<file path="src/rtl/uart_tx_fifo.sv">
// 8N1 UART transmitter fed by a small byte FIFO so that byte-strobe producers never stall.
// The TX line is registered. Bytes are sent LSB first, and there is one IDLE cycle between frames.
module uart_tx_fifo #(
    parameter int CLKS_PER_BIT = 104,
    parameter int FIFO_DEPTH   = 8,
    parameter int ADDR_W       = 3
) (
    input  logic              clk,
    input  logic              rst,
    input  logic              tx_data_rdy,
    input  logic [7:0]        tx_data,
    output logic              uart_txd,
    output logic              tx_busy,
    output logic              fifo_empty,
    output logic              fifo_full,
    output logic [ADDR_W:0]   fifo_count,
    output logic              overflow
);
    localparam int BAUD_W = $clog2(CLKS_PER_BIT);
    localparam logic [BAUD_W-1:0] BAUD_LAST = BAUD_W'(CLKS_PER_BIT - 1);
    localparam logic [ADDR_W:0]   FULL_CNT  = (ADDR_W+1)'(FIFO_DEPTH);

    typedef enum logic [1:0] {IDLE, START, DATA, STOP} state_t;

    state_t              state, state_n;
    logic [BAUD_W-1:0]   baud, baud_n;
    logic [2:0]          bit_idx, bit_n;
    logic [7:0]          shift, shift_n;
    logic                txd_n;
    logic [7:0]          mem [FIFO_DEPTH];
    logic [ADDR_W-1:0]   wr_ptr, rd_ptr;
    logic                push, pop;

    assign fifo_empty = (fifo_count == '0);
    assign fifo_full  = (fifo_count == FULL_CNT);
    assign tx_busy    = (state != IDLE);
    // Full is judged on the registered count, so a same-cycle pop cannot rescue a write.
    assign push       = tx_data_rdy && !fifo_full;

    always_ff @(posedge clk) begin
        if (push) mem[wr_ptr] <= tx_data;
    end

    always_ff @(posedge clk or negedge rst) begin
        if (!rst) begin
            wr_ptr     <= '0;
            rd_ptr     <= '0;
            fifo_count <= '0;
            overflow   <= 1'b0;
        end else begin
            if (push) wr_ptr <= wr_ptr + 1'b1;
            if (pop)  rd_ptr <= rd_ptr + 1'b1;
            if (tx_data_rdy && fifo_full) overflow <= 1'b1;
            case ({push, pop})
                2'b10:   fifo_count <= fifo_count + 1'b1;
                2'b01:   fifo_count <= fifo_count - 1'b1;
                default: fifo_count <= fifo_count;
            endcase
        end
    end

    always_ff @(posedge clk or negedge rst) begin
        if (!rst) begin
            state    <= IDLE;
            baud     <= '0;
            bit_idx  <= '0;
            shift    <= '0;
            uart_txd <= 1'b1;
        end else begin
            state    <= state_n;
            baud     <= baud_n;
            bit_idx  <= bit_n;
            shift    <= shift_n;
            uart_txd <= txd_n;
        end
    end

    // The line level is computed for the next state, so uart_txd changes on the same edge as the state.
    always_comb begin
        state_n = state;
        baud_n  = baud;
        bit_n   = bit_idx;
        shift_n = shift;
        txd_n   = uart_txd;
        pop     = 1'b0;
        case (state)
            IDLE: begin
                txd_n = 1'b1;
                if (!fifo_empty) begin
                    pop     = 1'b1;
                    shift_n = mem[rd_ptr];
                    state_n = START;
                    baud_n  = '0;
                    txd_n   = 1'b0;
                end
            end
            START: begin
                if (baud == BAUD_LAST) begin
                    state_n = DATA;
                    baud_n  = '0;
                    bit_n   = '0;
                    txd_n   = shift[0];
                end else begin
                    baud_n = baud + 1'b1;
                end
            end
            DATA: begin
                if (baud == BAUD_LAST) begin
                    baud_n = '0;
                    if (bit_idx == 3'd7) begin
                        state_n = STOP;
                        txd_n   = 1'b1;
                    end else begin
                        bit_n = bit_idx + 3'd1;
                        txd_n = shift[bit_n];
                    end
                end else begin
                    baud_n = baud + 1'b1;
                end
            end
            STOP: begin
                if (baud == BAUD_LAST) begin
                    state_n = IDLE;
                    baud_n  = '0;
                end else begin
                    baud_n = baud + 1'b1;
                end
            end
            default: state_n = IDLE;
        endcase
    end
endmodule

</file>
<file path="config.mk">
export PLATFORM = ihp-sg13g2
export DESIGN_NAME = uart_tx_fifo
export DESIGN_NICKNAME = d
export VERILOG_FILES = /design/src/rtl/uart_tx_fifo.sv
export SDC_FILE = /design/constraint.sdc
export NUM_CORES = 1
export LEC_CHECK = 0
export ABC_AREA = 1
export ABC_CLOCK_PERIOD_IN_PS = 1200
export BUFFER_PORTS_ARGS = -buffer_cell sg13g2_buf_2
export CORE_MARGIN = 20
export CORE_UTILIZATION = 55
export DETAILED_ROUTE_END_ITERATION = 7
export GPL_TIMING_DRIVEN = 0
export PLACE_DENSITY = 0.85
export SLEW_MARGIN = 25
export SYNTH_ARGS = -nofsm -noshare
export SYNTH_HDL_FRONTEND = slang
export SYNTH_SLANG_ARGS = --single-unit
</file>
<file path="constraint.sdc">
create_clock -name clk -period 1.2 [get_ports clk]
set_input_delay 0.06 -clock clk [delete_from_list [all_inputs] [get_ports clk]]
set_output_delay 0.06 -clock clk [all_outputs]
set_load 0.02 [all_outputs]
</file>
<file path="ihp-sg13g2_excerpts/config.mk">
# Some lines of ihp-sg13g2/config.mk
# The design's config.mk overrides what is set with ?=.
export DONT_USE_CELLS += \
sg13g2_lgcp_1 \
sg13g2_sighold \
sg13g2_slgcp_1 \
sg13g2_dfrbp_2
export IO_PLACER_V ?= Metal2
export IO_PLACER_H ?= Metal3
export MIN_ROUTING_LAYER    ?= Metal2
export MAX_ROUTING_LAYER    ?= Metal5
</file>
<file path="ihp-sg13g2_excerpts/tech.lef">
# Some lines of ihp-sg13g2/lef/sg13g2_tech.lef
LAYER Metal1
  TYPE ROUTING ;
  DIRECTION HORIZONTAL ;
  PITCH 0.42 ;
  WIDTH 0.16 ;
END Metal1
LAYER Metal2
  TYPE ROUTING ;
  DIRECTION VERTICAL ;
  PITCH 0.48 ;
  WIDTH 0.20 ;
END Metal2
LAYER Metal3
  TYPE ROUTING ;
  DIRECTION HORIZONTAL ;
  PITCH 0.42 ;
  WIDTH 0.20 ;
END Metal3
LAYER Metal4
  TYPE ROUTING ;
  DIRECTION VERTICAL ;
  PITCH 0.48 ;
  WIDTH 0.20 ;
END Metal4
LAYER Metal5
  TYPE ROUTING ;
  DIRECTION HORIZONTAL ;
  PITCH 0.42 ;
  WIDTH 0.20 ;
END Metal5
# Some lines of ihp-sg13g2/lef/sg13g2_stdcell.lef
SITE CoreSite
  CLASS CORE ;
  SIZE 0.48 BY 3.78 ;
END CoreSite
</file>
<file path="ihp-sg13g2_excerpts/setRC.tcl">
# Some lines of ihp-sg13g2/setRC.tcl
# Resistance in kohm and capacitance in pF, per um of wire. Final timing uses extracted values instead.
set_layer_rc -layer Metal2 -resistance 2.53519E-03 -capacitance 1.69121E-04
set_layer_rc -layer Metal3 -resistance 1.54329E-03 -capacitance 1.82832E-04
set_layer_rc -layer Metal4 -resistance 6.31424E-04 -capacitance 1.66454E-04
set_layer_rc -layer Metal5 -resistance 6.84051E-04 -capacitance 8.57431E-05
set_wire_rc -signal -resistance 2.07259E-03 -capacitance 1.73072E-04
set_wire_rc -clock -resistance 2.48603E-03 -capacitance 1.44812E-04
</file>
<file path="ihp-sg13g2_excerpts/cells.lib">
/* Parts of the Liberty data used for synthesis and timing (excerpt, values as in the source).
   Cells: for some kinds of gate, the type with the most instances after synthesis (run 1). Some
   cells of the worst setup path after synthesis (run 1) are included. Some of that path's arcs have
   their delay table, with only the index points near the path's slews and loads. Where several
   tables fit an arc's edges, the slowest sets its delay; tables that set no delay on this path are
   left out. Everything else is left out. */
/* ihp-sg13g2/lib/sg13g2_stdcell_typ_1p20V_25C.lib */
library (sg13g2_stdcell_typ_1p20V_25C) {
  delay_model : table_lookup;
  capacitive_load_unit (1,pf);
  leakage_power_unit : "1pW";
  time_unit : "1ns";
  voltage_unit : "1V";
  nom_temperature : 25;
  nom_voltage : 1.2;
  operating_conditions (sg13g2_stdcell_typ_1p20V_25C) {
    process : 1;
    temperature : 25;
    voltage : 1.2;
  }
  lu_table_template (TIMING_DELAY_7x7ds1) {
    variable_1 : input_net_transition;
    variable_2 : total_output_net_capacitance;
  }
  cell (sg13g2_a21oi_1) {
    area : 9.072;
    cell_leakage_power : 114.477;
    pin (Y) {
      direction : "output";
      function : "!((A1*A2)+B1)";
    }
    pin (A1) {
      direction : "input";
      capacitance : 0.00301392;
      rise_capacitance : 0.00298592;
      fall_capacitance : 0.00304192;
    }
    pin (A2) {
      direction : "input";
      capacitance : 0.00304949;
      rise_capacitance : 0.00309582;
      fall_capacitance : 0.00300316;
    }
    pin (B1) {
      direction : "input";
      capacitance : 0.00287829;
      rise_capacitance : 0.0029488;
      fall_capacitance : 0.00280779;
    }
  }
  cell (sg13g2_a21oi_2) {
    area : 14.5152;
    pin (Y) {
      direction : "output";
      function : "!((A1*A2)+B1)";
      timing () {
        related_pin : "B1";
        timing_sense : negative_unate;
        timing_type : combinational;
        when : "(A1 * !A2)";
        cell_rise (TIMING_DELAY_7x7ds1) {
          index_1 ("0.0186, 0.0966, 0.174");
          index_2 ("0.001, 0.0468, 0.078");
          values ( \
            "0.0401992, 0.177198, 0.267732", \
            "0.0660543, 0.212434, 0.303201", \
            "0.0811689, 0.246335, 0.338157" \
          );
        }
      }
    }
    pin (A1) {
      direction : "input";
      capacitance : 0.00581304;
      rise_capacitance : 0.00575811;
      fall_capacitance : 0.00586796;
    }
    pin (A2) {
      direction : "input";
      capacitance : 0.00608028;
      rise_capacitance : 0.00617136;
      fall_capacitance : 0.0059892;
    }
    pin (B1) {
      direction : "input";
      capacitance : 0.00564011;
      rise_capacitance : 0.00578165;
      fall_capacitance : 0.00549856;
    }
  }
  cell (sg13g2_buf_8) {
    area : 23.5872;
    pin (X) {
      direction : "output";
      function : "A";
      timing () {
        related_pin : "A";
        timing_sense : positive_unate;
        timing_type : combinational;
        cell_rise (TIMING_DELAY_7x7ds1) {
          index_1 ("0.174, 0.3294");
          index_2 ("0.001, 0.1872, 0.312");
          values ( \
            "0.118276, 0.194256, 0.23788", \
            "0.153844, 0.234287, 0.277558" \
          );
        }
      }
    }
    pin (A) {
      direction : "input";
      capacitance : 0.00856578;
      rise_capacitance : 0.00870885;
      fall_capacitance : 0.00842272;
    }
  }
  cell (sg13g2_dfrbpq_1) {
    area : 48.9888;
    cell_leakage_power : 510.516;
    pin (Q) {
      direction : "output";
      function : "IQ";
      timing () {
        related_pin : "CLK";
        timing_sense : non_unate;
        timing_type : rising_edge;
        cell_rise (TIMING_DELAY_7x7ds1) {
          index_1 ("0.0186, 0.0966, 0.174");
          index_2 ("0.039, 0.0648");
          values ( \
            "0.264872, 0.336742", \
            "0.303134, 0.374646", \
            "0.328671, 0.400172" \
          );
        }
      }
    }
    pin (CLK) {
      direction : "input";
      capacitance : 0.00276968;
      rise_capacitance : 0.00296935;
      fall_capacitance : 0.00253673;
    }
    pin (D) {
      direction : "input";
      capacitance : 0.00141962;
      rise_capacitance : 0.00140953;
      fall_capacitance : 0.00142972;
    }
    pin (RESET_B) {
      direction : "input";
      capacitance : 0.00508666;
      rise_capacitance : 0.00509659;
      fall_capacitance : 0.00507838;
    }
    ff (IQ,IQN) {
      clear : "RESET_B'";
      clocked_on : "CLK";
      next_state : "D";
    }
  }
  cell (sg13g2_inv_1) {
    area : 5.4432;
    cell_leakage_power : 63.0032;
    pin (Y) {
      direction : "output";
      function : "!(A)";
    }
    pin (A) {
      direction : "input";
      capacitance : 0.00286745;
      rise_capacitance : 0.0029192;
      fall_capacitance : 0.00281571;
    }
  }
  cell (sg13g2_nand2_1) {
    area : 7.2576;
    cell_leakage_power : 81.2456;
    pin (Y) {
      direction : "output";
      function : "!(A*B)";
    }
    pin (A) {
      direction : "input";
      capacitance : 0.00288593;
      rise_capacitance : 0.00292764;
      fall_capacitance : 0.00284422;
    }
    pin (B) {
      direction : "input";
      capacitance : 0.00297812;
      rise_capacitance : 0.00309603;
      fall_capacitance : 0.0028602;
    }
  }
  cell (sg13g2_nor2b_2) {
    area : 12.7008;
    pin (Y) {
      direction : "output";
      function : "!(A+!B_N)";
      timing () {
        related_pin : "A";
        timing_sense : negative_unate;
        timing_type : combinational;
        cell_rise (TIMING_DELAY_7x7ds1) {
          index_1 ("0.0186, 0.0966");
          index_2 ("0.001, 0.0468");
          values ( \
            "0.0307219, 0.166918", \
            "0.0513053, 0.202243" \
          );
        }
      }
    }
    pin (A) {
      direction : "input";
      capacitance : 0.00567165;
      rise_capacitance : 0.00582798;
      fall_capacitance : 0.00551533;
    }
    pin (B_N) {
      direction : "input";
      capacitance : 0.00268047;
      rise_capacitance : 0.00272502;
      fall_capacitance : 0.00263592;
    }
  }
  cell (sg13g2_o21ai_1) {
    area : 9.072;
    cell_leakage_power : 126.64;
    pin (Y) {
      direction : "output";
      function : "!((A1+A2)*B1)";
    }
    pin (A1) {
      direction : "input";
      capacitance : 0.00337155;
      rise_capacitance : 0.00346418;
      fall_capacitance : 0.00327892;
    }
    pin (A2) {
      direction : "input";
      capacitance : 0.0033406;
      rise_capacitance : 0.00352754;
      fall_capacitance : 0.00315366;
    }
    pin (B1) {
      direction : "input";
      capacitance : 0.00320963;
      rise_capacitance : 0.00329962;
      fall_capacitance : 0.00311964;
    }
  }
}
</file>
## After elaboration in Yosys (flattened, before gate mapping)

Memories as Yosys holds them, arrays and structs flattened. A register that Yosys moved wholly into a read port is not among the register bits.
Index checks and enable logic that the tools add are counted.

| operators by class | value |
|---|---|
| $add $sub $neg | 6 |
| $mul | 0 |
| div/mod/pow operators | 0 |
| order comparisons | 1 |
| eq/ne operators | 14 |
| shift operators | 0 |
| mux-type cells | 25 |
| bitwise gates (word level) | 1 |
| reductions and logical operators | 15 |

Operator list:

| operator | count |
|---|---|
| 7-bit 2-to-1 mux | 2 |
| 7-bit one-hot mux with 2 select lines | 1 |
| 2-bit inequality test, second input constant | 6 |
| 2-bit 2-to-1 mux | 5 |
| 3-bit by 1-bit adder with 3-bit output, second input constant | 3 |
| 1-bit 2-to-1 mux | 9 |
| 3-bit 2-to-1 mux | 3 |
| 2-bit one-hot mux with 4 select lines | 1 |
| 4-bit one-hot mux with 2 select lines | 1 |
| 7-bit by 1-bit adder with 7-bit output, second input constant | 1 |
| 7-bit equality test, second input constant | 1 |
| 2-bit equality test, second input constant | 3 |
| 3-bit one-hot mux with 2 select lines | 1 |
| 2-bit nonzero test | 3 |
| 5-bit AND reduction | 1 |
| 4-bit by 1-bit adder with 4-bit output, second input constant | 1 |
| 2-bit by 1-bit equality test with 1-bit output, second input constant | 2 |
| 4-bit equality test, second input constant | 1 |
| 4-bit logical NOT | 1 |
| 3-bit by 4-bit < comparator with 1-bit output, second input constant | 1 |
| 4-bit AND reduction | 1 |
| 4-bit by 1-bit subtractor with 4-bit output, second input constant | 1 |
| 1-bit binary-select mux with 3-bit select | 1 |
| 3-bit equality test, second input constant | 1 |
| other kinds (9) | 11 |

| word-level totals | value |
|---|---|
| flip-flop bits (word level) | 24 |
| bits in latches | 0 |
| bits in writable memories | 64 |
| memory bits (read-only) | 0 |
| output and inout bits | 9 |
| logic and storage cells | 71 |
| memories | 1 |

Memories:

| memory | depth | width | read ports | clocked after Yosys merged registers in | wr ports | RTL line | source |
|---|---|---|---|---|---|---|---|
| mem | 8 | 8 | 1 | 1 | 1 | 30 | `logic [7:0] mem [FIFO_DEPTH];` |

## Longest topological paths before layout

Gate-level depths: netlist (run 1).

| logic depth | value |
|---|---|
| depth in word-level cells | 6 |
| gate-level depth with buffers | 11 |
| depth with buffers taken out | 10 |

## Worst setup path before layout (run 1)

OpenSTA, ideal clock, no wires.

| timing path | value |
|---|---|
| kind | register -> register |
| start point | reg fifo_count[0] |
| end point | mem mem[0][6] |
| library setup time | 0.120 ns |
| arrival time | 1.049 ns |
| data required time | 1.080 ns |
| setup slack | 0.030 ns |
| cell stages (with the launch flop) | 10 |
| clock period less this slack | 1.170 ns |
| cells stage by stage | dfrbpq_1 nor2_2 nand2_2 nor2b_2 nor2b_2 nand2_2 nor3_2 buf_8 nor2_1 a21oi_2 |

| on the way | value |
|---|---|
| cells in the longest elaborated chain, start to end | 5 |

RTL lines:

| element | RTL line | source |
|---|---|---|
| start: declaration | 16 | `output logic [ADDR_W:0] fifo_count,` |
| start signal: assignment | 55 | `2'b10: fifo_count <= fifo_count + 1'b1;` |
| start signal: assignment | 56 | `2'b01: fifo_count <= fifo_count - 1'b1;` |
| start signal: assignment | 57 | `default: fifo_count <= fifo_count;` |
| 4-bit equality test | 35 | `assign fifo_full = (fifo_count == FULL_CNT);` |
| named net fifo_full | 15 | `output logic fifo_full,` |
| 1-bit logical NOT | 38 | `assign push = tx_data_rdy && !fifo_full;` |
| 1-bit logical AND | 38 |  |
| 1-bit 2-to-1 mux | 41 | `if (push) mem[wr_ptr] <= tx_data;` |
| 1-bit 2-to-1 mux (not written as such) | 41 |  |
| end: declaration | 30 |  |

The timed path passes the listed nets, and every way through them passes these cells.

## Final worst setup path (run 1)

| timing path | value |
|---|---|
| start point | reg fifo_count[0] |
| end point | mem mem[7][2] |

| on the way | value |
|---|---|
| cells in the longest elaborated chain, start to end | 5 |

RTL lines:

| element | RTL line |
|---|---|
| 4-bit equality test | 35 |
| 1-bit logical NOT | 38 |
| 1-bit logical AND | 38 |
| 1-bit 2-to-1 mux | 41 |
| 1-bit 2-to-1 mux (not written as such) | 41 |

No other way between the ends.

## Use of the excerpt's cells after synthesis (run 1)

Cells by type:

| library cell | count | area (sq um) |
|---|---|---|
| dfrbpq_1 | 96 | 4702.9 |
| nand2_1 | 76 | 551.6 |
| o21ai_1 | 64 | 580.6 |
| a21oi_1 | 60 | 544.3 |
| inv_1 | 57 | 310.3 |
| buf_8 | 8 | 188.7 |
| a21oi_2 | 6 | 87.1 |
| nor2b_2 | 3 | 38.1 |
| other types (21) | 152 | 1453.0 |
| all cells | 522 | 8456.6 |

## Worst setup path after synthesis (run 1), arc by arc

OpenSTA, ideal clock, no wires.

| launch | value |
|---|---|
| kind | register -> register |
| clock arrival at the launching flip-flop | 0.0000 ns |

Arcs:

| library cell | arc | transitions | input transition (ns) | fanout | output load (pF) | arc delay (ns) |
|---|---|---|---|---|---|---|
| dfrbpq_1 | CLK->Q | rise->rise | 0.0000 | 6 | 0.0407 | 0.2605 |
| nor2_2 | A->Y | rise->fall | 0.1724 | 4 | 0.0134 | 0.0940 |
| nand2_2 | A->Y | fall->rise | 0.0619 | 3 | 0.0148 | 0.0546 |
| nor2b_2 | A->Y | rise->fall | 0.0474 | 3 | 0.0282 | 0.0665 |
| nor2b_2 | A->Y | fall->rise | 0.0620 | 4 | 0.0145 | 0.0848 |
| nand2_2 | A->Y | rise->fall | 0.0835 | 3 | 0.0162 | 0.0842 |
| nor3_2 | C->Y | fall->rise | 0.0693 | 7 | 0.0267 | 0.1797 |
| buf_8 | A->X | rise->rise | 0.2032 | 10 | 0.0370 | 0.1398 |
| nor2_1 | B->Y | rise->fall | 0.0398 | 1 | 0.0055 | 0.0395 |
| a21oi_2 | B1->Y | fall->rise | 0.0316 | 1 | 0.0014 | 0.0457 |

| at the end point | value |
|---|---|
| arrival time | 1.0494 ns |
| data required time | 1.0797 ns |
| setup slack | 0.0302 ns |

==> impl_results.md, run 1 <==
* Post-Synthesis Cells at around 520
* FF-to-FF path depth at 8
* Clk root buf: buf_4
* RSZ-0062 raised after global routing: yes
* Wire per inst at 25.34 microns
* Die width at 164 microns
* Clock sink total at between 90 and 100
* Syn_area_per_cell at about 16 sq um
* Metal4 wire length at 1.137 mm
* Type of the most critical hold path: input port to asynchronous set/reset pin
* Violated checks: fanout limit, setup timing
* IO Count at 20
* Pre-CTS setup slack at -0.3962 ns
* Final ANT Viol Nets at 0
* Area of the core at roughly 15000 sq um
* First-pass iteration count of the detailed router at 4
* Fin worst setup slack at -0.02838 ns
* Share of cells above drive strength 1 at 19.10%
* Placer Congestion at 0.4651
* Largest net degree at the start of global routing at 17
* Power per cell area at 1229 nW/um^2
* CTS tree: done
* Max Used Layer: Metal5
* Power Total at between 10 and 15 mW
* Via count at 4156
* Rel. slew slack at 90.64%
* Slowest CP cell: dfrbpq_2
* Die H at between 150 and 200 microns
* GRT Total Usage at 8.732%
* Synth top area share at 55.61%
* Number of diodes at 0
* Routed WL at 17.51 mm
* Crit path DAT at 1.42 ns
* Slowest Stage Delay on Critical Path at 0.20 ns
* YS warnings at 1
* Post-Syn Area at 8457 sq um
* DRC violations left at 0
* CP Cell Sequence: nor2_2 > nand3_1 > nand2_2 > nor3_2 > nand2_2 > buf_8 > buf_16 > o21ai_1
* H-tree Lvls at 4
* Number of synthesized register bits at between 90 and 100
* Sum Neg Setup Slack at -0.02838 ns
* Hpwl dp at 11.78 mm
* Max-fanout violation count at 1
* Hold Fails Final Rpt at 0
* Cell Count, Final, Fillers Out at 691
* Max Freq at 814.1 MHz
* Ranking of synthesized cells by area: dfrbpq_1 (56%), o21ai_1 (6.9%), nand2_1 (6.5%)
* Nets at 704
* Worst Setup Start Kind: register
* Clk_skew at 0.008410 ns
* Outcome: complete, but fails checks
* Post-route minimum period at ~1.2 ns
* Via/cell ratio at around 6
* Actual slew at the worst max-slew pin at between 0.2 and 0.25 ns
* Synth cell types at 29
* Setup violators final at 1
* Worst-path maximum fanout at 8
* PortBufs at 19
* Data required, critical path at 1.40 ns
* Reg area at 4710 sq um
* R2R Path End: mem[7][2]$_DFFE_PP_
* Final worst path period share at 102.4%
* Most used cell, CP: nand2_2
* Metal3 routed WL at about 7 mm
* Fillers at 644
* Starting DRT DRC Count at ~230
* WS Path Type: register to register
* Lkg Pwr at 365.9 nW
* Worst R2R Setup Slack at -0.03 ns
* Multi-input gate area at 3150 sq um
* Wl on Metal2 at 9.351 mm
* VDD IR max at 0.02035 V
* FP Rows at 32
* Dpl cells at 627
* Clk slew on worst S/H paths at 0.03 ns
* Max_cap viols at 0
* Worst skew pair latency at about 0.34 ns
* Initial core utilization at 56.46%
* TritonCTS buffer count at 17
* Initial antenna violation count at 0
* Tap cell count at 0
* GR Overflow Total at 0
* Area added between synthesis and finish at 23.77%
* Max Buffers Root-to-Sink at 2
* Reg-to-Reg Start: fifo_count[0]$_DFFE_PN0P_
* CP endpoint kind: register
* Final Max Tran Viols at 0
* Sequential area share after synthesis at 55.61%
* Die area at 26900 sq um
* Dominant cell type by area after synthesis: dfrbpq_1
* First-pass GRT wire length at 26.54 mm
* Vias in the first global route at a little over 4000
## metrics by stage
stage               instance area (sq um)  utilization, %  hold slack [ns]
global route                        10470           69.88           0.2487
CTS                                 10120           67.58           0.2586
detailed placement                   9253           61.77           0.2429
finish                              10470           69.88           0.2708
global placement                     9087           60.66           0.2377
floorplan                            8914               -           0.1527
## cell usage after synthesis, drive strengths merged
cell type and number:
nor2b 9, nor2 54, a21oi 66, nand3 33, a22oi 8, nand2b 2, inv 59, xnor2 8
o21ai 64, nand4 2, and3 1, nor4 3, nand2 86, nor3 7, dfrbpq 96, a21o 1
buf 21, xor2 1, tiehi 1
## repair_timing
| item | in CTS | in global routing |
|---|---|---|
| hold endpoints to repair | 21 | 0 |
| gates resized for setup | 37 | 40 |
| pin swaps | 14 | 20 |
| hold buffers | 10 | 0 |
| endpoints found under the setup margin | 79 | 76 |
| setup buffers | 25 | 13 |
## flip-flops by register name (all words and copies together), names as in the netlist, 2 cells and up
signal,flops
mem,64
shift,8
bit_idx,3
state,2
wr_ptr,3
rd_ptr,3
baud,7
fifo_count,4
## logic make-up (layout without fill, tap and decap cells)
logic type	after synthesis	in the layout	synth area share, %
flip-flops	96	96	55.61
other	1	64	0.08582
AND/OR/NAND/NOR	197	197	19.78
XOR/XNOR	9	9	1.545
buffers and inverters	80	186	7.466
AO/OA/AOI/OAI	139	139	15.51
## layout by cell type (no fill, tap or decap), types with 6 or more instances in the layout
cell,n
o21ai_1,64
nor2_1,48
dlygate4sd3_1,10
buf_2,38
a21oi_2,7
xnor2_1,8
nand3_1,33
buf_8,36
inv_1,55
nor2_2,6
a21oi_1,59
dfrbpq_1,92
nand2_1,71
buf_1,33
a22oi_1,8
tiehi,64
buf_4,8
nand2_2,15
## per-layer routing
layer / global-route usage (%) / up-vias
Metal1: - / 2074
Metal2: 22.35 / 1897
Metal3: 13.11 / 179
Metal4: 0.6327 / 6
Metal5: 0 / -
## cell type report
type / count / area share (%)
buffer: 20 / 2.981
inverter: 59 / 3.241
timing repair buffer: 90 / 10.50
tie: 64 / 4.437
clock buffer: 17 / 3.744
sequential: 96 / 45.00
multi-input combinational: 345 / 30.09
## where the power goes
group | switching (mW) | internal, mW | total [mW]
Combinational | 2.48 | 1.77 | 4.25
Sequential | 0.493 | 6.36 | 6.85
Clock | 0.758 | 1.01 | 1.76
Total | 3.73 | 9.14 | 12.9
## worst max-delay path: cells and delay by family, from the launching register on
family          cells  cell delay, ns
simple gates        5            0.57
buf+inv             2            0.20
compound gates      1            0.11
flops               1            0.20
## worst max path at each step
stage,startpoint,endpoint,depth (start not counted)
after floorplan,fifo_count[0]$_DFFE_PN0P_,mem[0][6]$_DFFE_PP_,9
after global routing,fifo_count[0]$_DFFE_PN0P_,mem[7][2]$_DFFE_PP_,8
after detailed placement,fifo_count[0]$_DFFE_PN0P_,mem[4][2]$_DFFE_PP_,8
final,fifo_count[0]$_DFFE_PN0P_,mem[7][2]$_DFFE_PP_,8
after CTS,fifo_count[0]$_DFFE_PN0P_,mem[7][6]$_DFFE_PP_,8
after global placement,fifo_count[0]$_DFFE_PN0P_,mem[6][7]$_DFFE_PP_,7
(Power assumes the default switching activity.)
==> run 2, diff against run 1 <==
- PLACE_DENSITY: 0.85 -> 0.75
==> impl_results.md, run 2 (same netlist as run 1, synthesis figures left out) <==
* Hpwl dp at 11.48 mm (-2.5%)
* Commonest non-fill, non-tap cells in the layout: dfrbpq_1 (91), nand2_1 (67), o21ai_1 (64), tiehi (64), a21oi_1 (59)
* Routed WL at 16.28 mm (-7.1%)
* Crit path DAT at 1.40 ns (-0.02 ns)
* Commonest non-fill, non-tap cell in the layout: dfrbpq_1
* Data required, critical path at 1.40 ns (about the same)
* Slowest Stage Delay on Critical Path at 0.20 ns (about the same)
* Hold Fails Final Rpt at 0 (unchanged)
* Violated checks: fanout limit
* Post-route minimum period at 1.195 ns (-0.03342 ns)
* Clk_skew at 0.004198 ns (-0.004212 ns)
* DRC violations left at 0 (unchanged)
* Via count at 4007 (-3.6%)
* Buf+Inv Stages, Crit Path at 2 (unchanged)
* Wl on Metal2 at 8.680 mm (-7.2%)
* Largest net degree at the start of global routing at 17 (unchanged)
* Max Buffers Root-to-Sink at 2 (unchanged)
* Die H at 164 microns (unchanged)
* Die width at 164 microns (unchanged)
* TritonCTS buffer count at 17 (unchanged)
* Metal3 routed WL at 6.783 mm (-2.6%)
* Max-fanout violation count at 1 (unchanged)
* Actual slew at the worst max-slew pin at 0.2555 ns (+0.02074 ns)
* Final worst path period share at 99.58% (-2.8 points)
* Reg area at 4712 sq um (about the same)
* Delay-heaviest family, CP: simple AND/OR/NAND/NOR gates
* Clk slew on worst S/H paths at 0.04 ns (about the same)
* First-pass GRT wire length at 25.19 mm (-5.1%)
* Hold WS at 0.03450 ns (-0.2362 ns)
* Tap cell count at 0 (unchanged)
* Worst Setup Start Kind: register
* Power Total at 12.68 mW (-1.5%)
* Number of diodes at 0 (unchanged)
* Die area at 26900 sq um (unchanged)
* Nets at 703 (-0.14%)
* IO Count at 20 (unchanged)
* Initial antenna violation count at 0 (unchanged)
* Largest register by flop count: mem
* CP Cell Sequence: nor2_2 > nand3_1 > nand2_2 > nor3_2 > nand2_2 > buf_8 > buf_16 > o21ai_1
* Most used cell, CP: nand2_2
* Max reg flops at 64 (unchanged)
* RSZ-0062 raised after global routing: yes
* Placer Congestion at 0.4650 (about the same)
* Starting DRT DRC Count at 257 (+13%)
* Type of the most critical hold path: input port to asynchronous set/reset pin
* Outcome: complete, but fails checks
* CP endpoint kind: register
* PortBufs at 19 (unchanged)
* Initial core utilization at 56.46% (unchanged)
* Multi-input gate area at 3172 sq um (+0.69%)
* Area added between synthesis and finish at 23.73% (about the same)
* WS Path Type: register to register
* Worst skew pair latency at 0.34 ns (about the same)
* VDD IR max at 0.02510 V (+23%)
* Metal4 wire length at 794 microns (-30%)
* Clk root buf: buf_4
* Clock sink total at 96 (unchanged)
* Wire per inst at 23.59 microns (-6.9%)
* FP Rows at 32 (unchanged)
* H-tree Lvls at 4 (unchanged)
* Final Max Tran Viols at 0 (unchanged)
* Vias in the first global route at 3962 (-3.4%)
* Rel. slew slack at 89.81% (-0.83 points)
* Via/cell ratio at 5.807 (-3.4%)
* Fin util at 69.85% (about the same)
* Worst-path maximum fanout at 8 (unchanged)
* Top flop regs: mem: 64 flops, shift: 8 flops, baud: 7 flops
* Max Freq at 836.8 MHz (+2.8%)
* First-pass iteration count of the detailed router at 4 (unchanged)
* CTS tree: done
* Lkg Pwr at 359.0 nW (-1.9%)
* Share of cells above drive strength 1 at 19.71% (+0.61 points)
* Max_cap viols at 0 (unchanged)
* Final ANT Viol Nets at 0 (unchanged)
* Area of the core at 14980 sq um (unchanged)
* Setup violators final at 0 (-1)
* Power per cell area at 1212 nW/um^2 (-1.4%)
* GRT Total Usage at 8.262% (-0.47 points)
* GR Overflow Total at 0 (unchanged)
* Slowest CP cell: dfrbpq_2
* Fillers at 670 (+4.0%)
## run 2: where the power goes
| group | switching, mW | internal (mW) |
|---|---|---|
| Clock | 0.773 | 1.01 |
| Combinational | 2.35 | 1.72 |
| Sequential | 0.473 | 6.36 |
## run 2: what timing repair did
action                     CTS  global route
pin swaps                   13            20
hold endpoints to repair    17             0
hold buffers                 9             0
resized for setup           37            44
setup buffers               24            17
setup endpoints to repair   79            78
## run 2: worst paths after layout
check | cells past startpoint | end | startpoint | slack [ns]
max | 8 | mem[7][4]$_DFFE_PP_ | fifo_count[1]$_DFFE_PN0P_ | 0.005
min in group clk | 4 | mem[1][5]$_DFFE_PP_ | tx_data[5] | 0.27
min reg2reg | 1 | overflow$_DFFE_PN0P_ | overflow$_DFFE_PN0P_ | 0.29
max in group asynchronous | 4 | baud[2]$_DFFE_PN0P_ | rst | 0.62
max reg2reg | 8 | mem[7][4]$_DFFE_PP_ | fifo_count[1]$_DFFE_PN0P_ | 0.005
min | 2 | wr_ptr[1]$_DFFE_PN0P_ | rst | 0.03
## run 2: area by class of cell
class,instances,area share [%]
flip-flops and latches,96,45.03
multi-input cells,345,30.31
repair buffers,91,10.77
tie cells,64,4.439
clock buffers,17,3.745
inverters,59,3.173
plain buffers,18,2.532
## run 2: metrics by stage
| stage | area [sq um] | setup slack, ns | TNS, ns | std cells |
|---|---|---|---|---|
| 2_1_floorplan | 8914 | 0.03025 | 0 | 585 |
| 3_3_place_gp | 9087 | -0.1161 | -4.061 | 604 |
| 3_5_place_dp | 9253 | -0.3862 | -19.88 | 627 |
| 4_1_cts | 10090 | 0.004199 | 0 | 677 |
| 5_1_grt | 10460 | -0.07739 | -1.589 | 690 |
| 6_report | 10460 | 0.005034 | 0 | 690 |
## run 2: metal layers
layer	global-route usage (%)	up-vias	part of all wire (%)
Metal5	0	-	0.11
Metal3	12.75	131	42
Metal1	-	2069	-
Metal4	0.2907	2	4.9
Metal2	21.00	1805	53
## run 2: worst reg2reg max path, stage by stage, from the launching register on
cell and delay, ns:
dfrbpq_2 0.20, nor2_2 0.06, nand3_1 0.09, nand2_2 0.14, nor3_2 0.15, nand2_2 0.13
buf_8 0.12, buf_16 0.08, o21ai_1 0.09
==> run 3, diff against run 2 <==
- PLACE_DENSITY: 0.75 -> 0.8
==> impl_results.md, run 3 (same netlist as run 1, synthesis figures left out) <==
* Data required, critical path at 1.40 ns (about the same)
* Share of cells above drive strength 1 at 19.42% (-0.29 points)
* Clock sink total at 96 (unchanged)
* R2R Path End: mem[7][5]$_DFFE_PP_
* GR Overflow Total at 0 (unchanged)
* Metal4 usage at 0.6156% (+0.32 points)
* H-tree Lvls at 4 (unchanged)
* Slowest CP cell: dfrbpq_2
* Area of the core at 14980 sq um (unchanged)
* Number of diodes at 0 (unchanged)
* Via count at 4039 (+0.80%)
* Die width at 164 microns (unchanged)
* Max reg flops at 64 (unchanged)
* First-pass iteration count of the detailed router at 4 (unchanged)
* Max Freq at 834.5 MHz (-0.29%)
* TritonCTS buffer count at 17 (unchanged)
* RSZ-0062 raised after global routing: yes
* Max-fanout violation count at 1 (unchanged)
* Area added between synthesis and finish at 25.06%
* VDD IR max at 0.01643 V (-35%)
* Power per cell area at 1215 nW/um^2 (+0.30%)
* Hold WS at 0.2689 ns (+0.2344 ns)
* Max Buffers Root-to-Sink at 2 (unchanged)
* Most used cell, CP: nand2_2
* Max_cap viols at 0 (unchanged)
* FP Rows at 32 (unchanged)
* Commonest non-fill, non-tap cell in the layout: dfrbpq_1
* Hold Fails Final Rpt at 0 (unchanged)
* Commonest non-fill, non-tap cells in the layout: dfrbpq_1 (92), nand2_1 (70), o21ai_1 (64), tiehi (64), a21oi_1 (59)
* First-pass GRT wire length at 25.61 mm (+1.7%)
* Placer Congestion at 0.4651 (about the same)
* Wire per inst at 23.94 microns (+1.5%)
* GRT Total Usage at 8.389% (+0.13 points)
* Nets at 708 (+0.71%)
* Worst skew pair latency at 0.34 ns (about the same)
* Outcome: complete, but fails checks
* Final Max Tran Viols at 0 (unchanged)
* Setup crit end: mem[7][5]$_DFFE_PP_
* Metal2 Usage GRT at 21.56% (+0.56 points)
* Fin util at 70.60% (+0.75 points)
* DRC violations left at 0 (unchanged)
* CP Cell Sequence: nor2_2 > nand3_1 > nand2_2 > nor3_2 > nand2_2 > buf_8 > buf_16 > o21ai_1
* Largest register by flop count: mem
* WP depth at 8 (unchanged)
* Actual slew at the worst max-slew pin at 0.2465 ns (-0.009086 ns)
* PortBufs at 19 (unchanged)
* Tap cell count at 0 (unchanged)
* Fillers at 650 (-3.0%)
* Clock Power Share at 13.7% (-0.3 points)
* Worst-path maximum fanout at 8 (unchanged)
* Net load switching power at 3.656 mW (+1.8%)
* Sum Neg Setup Slack at 0 ns (unchanged)
* Buf+Inv Stages, Crit Path at 2 (unchanged)
* Hpwl dp at 11.55 mm (+0.59%)
* Vias in the first global route at 3996 (+0.86%)
* Top flop regs: mem: 64 flops, shift: 8 flops, baud: 7 flops
* WS Path Type: register to register
* IO Count at 20 (unchanged)
* Critical Path Start: fifo_count[0]$_DFFE_PN0P_
* Reg-to-Reg Start: fifo_count[0]$_DFFE_PN0P_
* Initial antenna violation count at 0 (unchanged)
* Final ANT Viol Nets at 0 (unchanged)
* Combinational fraction of design power at 33.1% (+1.1 points)
* Die H at 164 microns (unchanged)
* CP endpoint kind: register
* Fin worst setup slack at 0.001618 ns (-0.003417 ns)
* CTS tree: done
* Die area at 26900 sq um (unchanged)
* Violated checks: fanout limit
* Power Total at 12.85 mW (+1.4%)
* Largest net degree at the start of global routing at 17 (unchanged)
* Pint at 9.198 mW (+1.2%)
* Worst R2R Setup Slack at 0.002 ns (about the same)
* Most Crowded Layer GR: Metal2
* Lkg Pwr at 360.1 nW (+0.31%)
* Pre-CTS setup slack at -0.3978 ns (-0.01154 ns)
* Rel. slew slack at 90.17% (+0.36 points)
* Setup violators final at 0 (unchanged)
* Slowest Stage Delay on Critical Path at 0.20 ns (about the same)
* Type of the most critical hold path: input port to register
* FF-to-FF path depth at 8 (unchanged)
* Seq pwr share at 53.2% (-0.7 points)
* Final worst path period share at 99.87% (+0.28 points)
* Clk_skew at 0.005043 ns (+0.0008445 ns)
* Metal3 Use GR at 12.51% (-0.24 points)
* Initial core utilization at 56.46% (unchanged)
* Via/cell ratio at 5.812 (about the same)
* Worst Setup Start Kind: register
* Post-route minimum period at 1.198 ns (+0.003417 ns)
* Routed WL at 16.64 mm (+2.2%)
* Crit path DAT at 1.40 ns (about the same)
* Delay-heaviest family, CP: simple AND/OR/NAND/NOR gates
* Clk root buf: buf_4
* Starting DRT DRC Count at 163 (-37%)
* Switching share of total power at 28.44% (+0.11 points)
* Clk slew on worst S/H paths at 0.04 ns (about the same)
[run 3: changes by cell type in the layout (fill, tap and decap cells not counted), sizes merged]
cell         before  now
dlygate4sd3       9   10
buf             117  121
[run 3: per-layer routing]
metal   routed length [microns]  vias to the layer above
Metal5                        0                        -
Metal4                      814                        0
Metal3                     6842                      124
Metal2                     8981                     1838
Metal1                        -                     2077
[run 3: final cells by class]
class	count	area (sq um)	share of cell area, %
Buffer	20	310.3	2.934
Timing Repair Buffer	94	1207	11.41
Sequential cell	96	4710	44.54
Clock buffer	17	391.9	3.706
Tie cell	64	464.5	4.392
Inverter	59	335.7	3.174
Multi-Input combinational cell	345	3157	29.85
[run 3: worst min path at each step]
stage,from,to,slack (ns),depth (start not counted)
2_1_floorplan,tx_data[2],mem[0][2]$_DFFE_PP_,0.15,2
3_3_place_gp,tx_data[2],mem[0][2]$_DFFE_PP_,0.24,3
3_5_place_dp,tx_data[6],mem[1][6]$_DFFE_PP_,0.24,3
4_1_cts,tx_data[6],mem[1][6]$_DFFE_PP_,0.26,4
5_1_grt,tx_data[6],mem[1][6]$_DFFE_PP_,0.25,4
6_report,tx_data[6],mem[1][6]$_DFFE_PP_,0.27,4
[run 3: metrics by stage]
stage	instance area (sq um)	std cells
2_1_floorplan	8914	585
3_3_place_gp	9087	604
3_5_place_dp	9253	627
4_1_cts	10150	681
5_1_grt	10580	695
6_report	10580	695
[run 3: repair_timing]
action                                  in CTS  in global routing
gates cloned                                 0                  0
endpoints found under the setup margin      79                 81
gates resized for setup                     38                 46
setup buffers                               29                 19
hold buffers                                10                  0
hold endpoints to repair                    21                  0
pin swaps                                   15                 20
[run 3: worst reg2reg max path: stages, from the launching register on]
cell and delay (ns):
dfrbpq_2 0.20, nor2_2 0.05, nand3_1 0.07, nand2_2 0.13, nor3_2 0.19, nand2_2 0.15, buf_8 0.12, buf_16 0.08
o21ai_1 0.09
[run 3: power by group through the flow]
stage	clock [mW]	sequential, mW	combinational, mW
floorplan	0	6.77	2.42
global placement	0	6.81	3.16
detailed placement	0	6.86	3.42
CTS	1.79	6.81	3.80
global route	1.90	6.92	4.68
finish	1.76	6.84	4.26
